**src/rtl/req_encoder4to2.sv**
```systemverilog
// req_encoder4to2: sequential priority encoder.
// Latches rising edges on req_in into a pending set and presents them one at
// a time as binary codes over a valid/ready handshake. The lowest index has
// the highest priority. A presented code is never preempted.
//
// Ports:
//   clk       in   clock, rising edge
//   rst_n     in   asynchronous active-low reset
//   en        in   capture enable for new request edges
//   req_in    in   [N]  request lines, rising edge raises a request
//   code      out  [W]  index of the presented request (valid while valid=1)
//   valid     out  a code is presented
//   ready     in   consumer accepts code when valid & ready at an edge
//   pending   out  [N]  latched, not-yet-accepted requests
//   overflow  out  one-cycle pulse when an edge merged into a pending bit
module req_encoder4to2 #(
    parameter int unsigned N = 4,
    parameter int unsigned W = 2
) (
    input  logic         clk,
    input  logic         rst_n,
    input  logic         en,
    input  logic [N-1:0] req_in,
    output logic [W-1:0] code,
    output logic         valid,
    input  logic         ready,
    output logic [N-1:0] pending,
    output logic         overflow
);

    typedef enum logic {
        ST_IDLE    = 1'b0,
        ST_PRESENT = 1'b1
    } state_t;

    state_t         r_state;
    state_t         w_state_next;
    logic [W-1:0]   r_code;
    logic [W-1:0]   w_code_next;
    logic [N-1:0]   r_req_q;
    logic [N-1:0]   r_pending;
    logic           r_overflow;

    logic [N-1:0]   w_set;
    logic [N-1:0]   w_clr;
    logic [N-1:0]   w_rem;
    logic [N-1:0]   w_pending_next;
    logic           w_overflow_next;
    logic           w_handshake;

    // Index of the lowest set bit (0 when the vector is empty).
    function automatic logic [W-1:0] f_lowest(input logic [N-1:0] v);
        logic [W-1:0] idx;
        idx = '0;
        for (int i = int'(N) - 1; i >= 0; i--) begin
            if (v[i]) begin
                idx = W'(i);
            end
        end
        return idx;
    endfunction

    // Edge capture, clear of the accepted bit, merge detection.
    always_comb begin
        w_handshake     = (r_state == ST_PRESENT) && ready;
        w_set           = en ? (req_in & ~r_req_q) : '0;
        w_clr           = w_handshake ? (N'(1) << r_code) : '0;
        w_rem           = r_pending & ~w_clr;
        // A new edge on the bit being cleared keeps it pending (set wins).
        w_pending_next  = w_rem | w_set;
        w_overflow_next = |(w_set & w_rem);
    end

    // Next-state and code selection. Bits captured this cycle are not in
    // r_pending yet, so they are only considered from the next cycle on.
    always_comb begin
        w_state_next = r_state;
        w_code_next  = r_code;
        case (r_state)
            ST_IDLE: begin
                if (r_pending != '0) begin
                    w_state_next = ST_PRESENT;
                    w_code_next  = f_lowest(r_pending);
                end
            end
            ST_PRESENT: begin
                if (w_handshake) begin
                    if (w_rem != '0) begin
                        w_code_next = f_lowest(w_rem);
                    end else begin
                        w_state_next = ST_IDLE;
                    end
                end
            end
            default: begin
                w_state_next = ST_IDLE;
            end
        endcase
    end

    // State register.
    always_ff @(posedge clk or negedge rst_n) begin
        if (!rst_n) begin
            r_state <= ST_IDLE;
            r_code  <= '0;
        end else begin
            r_state <= w_state_next;
            r_code  <= w_code_next;
        end
    end

    // Edge detector, pending set and overflow pulse.
    always_ff @(posedge clk or negedge rst_n) begin
        if (!rst_n) begin
            r_req_q    <= '0;
            r_pending  <= '0;
            r_overflow <= 1'b0;
        end else begin
            r_req_q    <= req_in;
            r_pending  <= w_pending_next;
            r_overflow <= w_overflow_next;
        end
    end

    assign code     = r_code;
    assign valid    = (r_state == ST_PRESENT);
    assign pending  = r_pending;
    assign overflow = r_overflow;

endmodule

```
**config.mk**
```make
export PLATFORM = asap7
export DESIGN_NAME = req_encoder4to2
export DESIGN_NICKNAME = d
export VERILOG_FILES = /design/src/rtl/req_encoder4to2.sv
export SDC_FILE = /design/constraint.sdc
export NUM_CORES = 1
export LEC_CHECK = 0
export ABC_AREA = 1
export BUFFER_PORTS_ARGS = -buffer_cell BUFx3_ASAP7_75t_R
export CORE_AREA = 0.5 0.5 5.1 5.3
export CORNER = TC
export DETAILED_ROUTE_END_ITERATION = 7
export DIE_AREA = 0 0 5.6 5.8
export PLACE_DENSITY = 0.75
export SLEW_MARGIN = 10
export SYNTH_ARGS = -nofsm -noshare
export SYNTH_HDL_FRONTEND = slang
export SYNTH_SLANG_ARGS = --single-unit
```
**constraint.sdc**
```tcl
# times in ps, capacitances in fF
create_clock -name clk -period 240 [get_ports clk]
set_clock_uncertainty 10 [all_clocks]
set_input_delay 36 -clock clk [delete_from_list [all_inputs] [get_ports clk]]
set_output_delay 36 -clock clk [all_outputs]
set_load 0.5 [all_outputs]
```
# Yosys cells after proc, flatten, opt, wreduce, memory -nomap -nowiden
# Cells that the tools add are included.
# Widths: inputs -> output; s select.
totals:
  regBits: 12
  inputBits: 8
classes:
  eq_ne: 3
  n_shift: 1
  muxes: 18
  bitwise_logic: 7
  n_reduce_logical: 5
ops:
  columns: ["op", "n"]
  rows:
  - ["$mux 2", 11]
  - ["$and 4x4->4", 3]
  - ["$mux 4", 2]
  - ["$not 4->4", 2]
  - ["$reduce_bool 4->1", 2]
  - ["$ne 2x1->1 const B", 2]
  - ["$or 4x4->4", 1]
  - ["$pmux 2 s2", 1]
  - ["$reduce_or 4->1", 1]
  - ["$shl 1x2->4 const A", 1]
  - ["$mux 1", 3]
  - ["$reduce_and 3->1", 1]
  - ["$ne 2x2->1 const B", 1]
  - ["$pmux 1 s2", 1]
  - ["$logic_and 1x1->1", 1]
  - ["$not 1->1", 1]

# Logic depth before layout (Yosys ltp)
depth:
  ltp_word: 11
  mapped_depth: 8
  mapped_depth_nobuf: 7

# Worst setup path after synthesis
# No wires, ideal clock.
synth_path:
  path_kind: "register to register"
  startpoint: "register r_state (netlist: valid)"
  endpoint: "register r_code[0] (netlist: code[0])"
  setup_time_ps: 21.5
  arrival_time_ps: 193.5
  path_slack_ps: 15.0
  stages_incl_launch_ff: 7
  cell_sequence: "DFFASRHQNx1 -> NOR2x1 -> AOI21x1 -> NOR2x1 -> AOI21x1 -> NAND2x1 -> NAND2x2"
synth_between:
  elab_chain_cells: 11
  elab_cells_between_ends: 17
  classes_between: "eq/ne (3); mux (8); bitwise (3); reduce/logical (3)"
synth_rtl:
  columns: ["item", "line", "source"]
  rows:
  - ["from (decl)", "36", "state_t r_state;"]
  - ["from (signal assigned)", "107", "r_state <= w_state_next;"]
  - ["$logic_and 1x1->1", "65", "w_handshake = (r_state == ST_PRESENT) && ready;"]
  - ["$mux 4", "67", "w_clr = w_handshake ? (N'(1) << r_code) : '0;"]
  - ["$not 4->4", "68", "w_rem = r_pending & ~w_clr;"]
  - ["$and 4x4->4", "68", null]
  - ["$mux 2 (4 in series)", "56", "if (v[i]) begin"]
  - ["$mux 2", "88", "if (w_rem != '0) begin"]
  - ["$mux 2", "87", "if (w_handshake) begin"]
  - ["$pmux 2 s2", "79", "case (r_state)"]
  - ["to (signal assigned)", "108", "r_code <= w_code_next;"]
  - ["to (decl)", "38", "logic [W-1:0] r_code;"]
# Parallel ways exist; a longest one is shown, timed or not. The select of a mux whose other input is x is not followed.
# A chain may end at the register's enable or synchronous reset.

# Final worst setup path
# Same ends and word-level chain as after synthesis.

==> run metrics <==
Avg Vias per Cell=4.61; RSZ-0062 raised after global routing=false; outcome=finished, final reports clean; setup TNS=0 ps; Reg2Reg Setup Slack=9 ps; Initial Utilization=0.522; LEAKAGE=0.00971 uW; HP Class=in2reg; Setup crit end=code[0]; Die H=just under 6 microns; Post-Syn Area=10.9 sq um; pin count of the biggest net entering global routing=13; Seq cells post-synth=12; area leader, netlist=DFFASRHQNx1; TritonCTS clock tree=done; Hold Violations, Final=0; clk slew on worst S/H paths=about 22 ps; CP Launch Type=flip-flop; RR Endpoint=code[0]; vias in the first global route=671; Mean Syn Cell Area=~0.16 sq um; YS warnings=1; number of DRC markers in iteration 0=6; first-pass GRT wire length=249 microns; total CTS buffers=3; via count=655; Seq/Total Area, Yosys=0.419; TritonRoute pass-1 iters=2; Worst Reg-to-Reg Cells=6; placed inst area=about 13 sq um; layout cell share with drive strength beyond 1=0.435; DRC errors left=0; Yosys cell types=18; DRT Wirelength=149 microns; Nets=117; f_max=approximately 4300 MHz; gp weighted congestion=0.502; Clock Tree Root=BUFx2; Ant. Diodes=0; crit end category=flip-flop; row count=17; overall die area=32.5 sq um; port bufs=15; io pins=16; Slew Limit Fails=0; Tot GR Track Use=0.0632; maximum clock insertion buffer count=2; worst slack, placed=7.54 ps; worst hold path depth=2; Least-Margin Pin Slew=55.3 ps; cell area after layout=14.5 sq um; Final Setup Violations=0; post-route ant nets=0; Yosys top cell area share=0.419; Syn-to-layout area delta=33.3%; Die X=5.60 microns; layout filler cell count=roughly 110; crit path kind=reg2reg; maxcap violations=0; fin crit period=between 200 and 250 ps; Mapped Cells=69; Finished Core Util=0.695; post-DR wirelength/cell=1.05 microns; Setup crit start=valid; Worst Path Required=254 ps; Clk Latency, worst-skew pair=41 ps; clk sink count=12; core area=20.8 sq um; worst rel slew slack=0.827; maximum VDD drop=around 9 mV; final worst setup slack=9.50 ps; Final Power=343 uW; dpl hpwl=roughly 120 microns; Power Density=23700 mW/mm^2; H-tree Lvls=1; R2R Path Start=valid; Critical Path AT=245 ps; total grt overflow=0; CTS resizes=0; top cells by area, synth=DFFASRHQNx1 42%, NAND2x2 9.4%, AOI21x1 6.4%; peak fanout along the critical path=4; crit share post-route=0.960
where the power goes:
part	total (uW)	internal (uW)	switching, uW
sequential	93.6	80.6	13.0
combinational	203	83.0	120
clock	46.2	26.7	19.6
routing by layer:
layer / wire, microns / GRT usage / vias to the layer above
M1: - / - / 279
M6: 0 / 0 / 0
M4: 9 / 0.0169 / 9
M5: 5 / 0.0348 / 0
M3: 84 / 0.136 / 26
M7: 0 / 0 / -
M2: 49 / 0.121 / 341
cells in the mapped netlist:
cell type,number
AOI21x1,6
BUFx12f,2
BUFx2,1
DFFASRHQNx1,12
INVx1,6
INVx2,2
INVx4,1
INVx8,2
NAND2x1,7
NAND2x2,7
NAND3x1,4
NOR2x1,7
NOR2x2,1
OA21x2,1
OA22x2,2
OAI21x1,6
OR3x1,1
TIEHIx1,1
kinds of logic (layout without fill, tap and decap cells):
logic type | after synthesis | in the layout | share of synthesized area
AOI/OAI and AO/OA | 15 | 15 | 0.165
buffers and inverters | 14 | 42 | 0.125
and+or+nand+nor | 27 | 27 | 0.287
DFF | 12 | 12 | 0.419
other | 1 | 12 | 0.00403
metrics by stage:
stage                     instances  hold WS (ps)
after CTS                       138         0.425
after detailed placement        128          25.5
final                           142          1.51
after floorplan                  80          4.84
after global routing            142         0.161
after global placement          128          25.3
worst min path at each step:
stage,from,to
floorplan,rst_n,code[0]
global placement,rst_n,overflow
detailed placement,rst_n,overflow
CTS,req_in[3],r_req_q[3]
global route,req_in[0],r_req_q[0]
finish,req_in[0],r_req_q[0]
state kept, by name, indices dropped and copies added, names as in the netlist:
signal / cells
code: 2
overflow: 1
pending: 4
r_req_q: 4
valid: 1
placed cells by master (no fill, tap or decap):
cell type     n
INVx2         2
BUFx8         1
OA22x2        2
NAND2x1       7
INVx8         2
AOI21x1       6
NAND3x1       4
OA21x2        1
BUFx2        12
INVx1         6
NOR2x1        7
NOR2x2        1
INVx4         1
BUFx6f        2
OR3x1         1
TIEHIx1      12
DFFASRHQNx1  12
OAI21x1       6
BUFx3        16
NAND2x2       7
critical path, cell delays in order, from the launching register on:
cell         delay [ps]
DFFASRHQNx1          76
NOR2x1               37
AOI21x1              25
NOR2x1               22
AOI21x1              15
NAND2x1              16
NAND2x2              12
final cells by class:
class | instances | area (sq um) | share of cell area
Clock buffer | 4 | 0.394 | 0.0272
Multi-Input combinational cell | 42 | 4.91 | 0.339
Timing Repair Buffer | 27 | 2.35 | 0.162
Tie cell | 12 | 0.525 | 0.0363
Tap cell | 34 | 0.991 | 0.0685
Sequential cell | 12 | 4.55 | 0.314
Inverter | 11 | 0.758 | 0.0524
repair_timing:
action / 4_1_cts / 5_1_grt
setup endpoints to repair: 0 / 1
hold endpoints to repair: 16 / 3
setup buffers: 0 / 1
hold buffers: 6 / 3
Power figures use the tool's default switching activity.
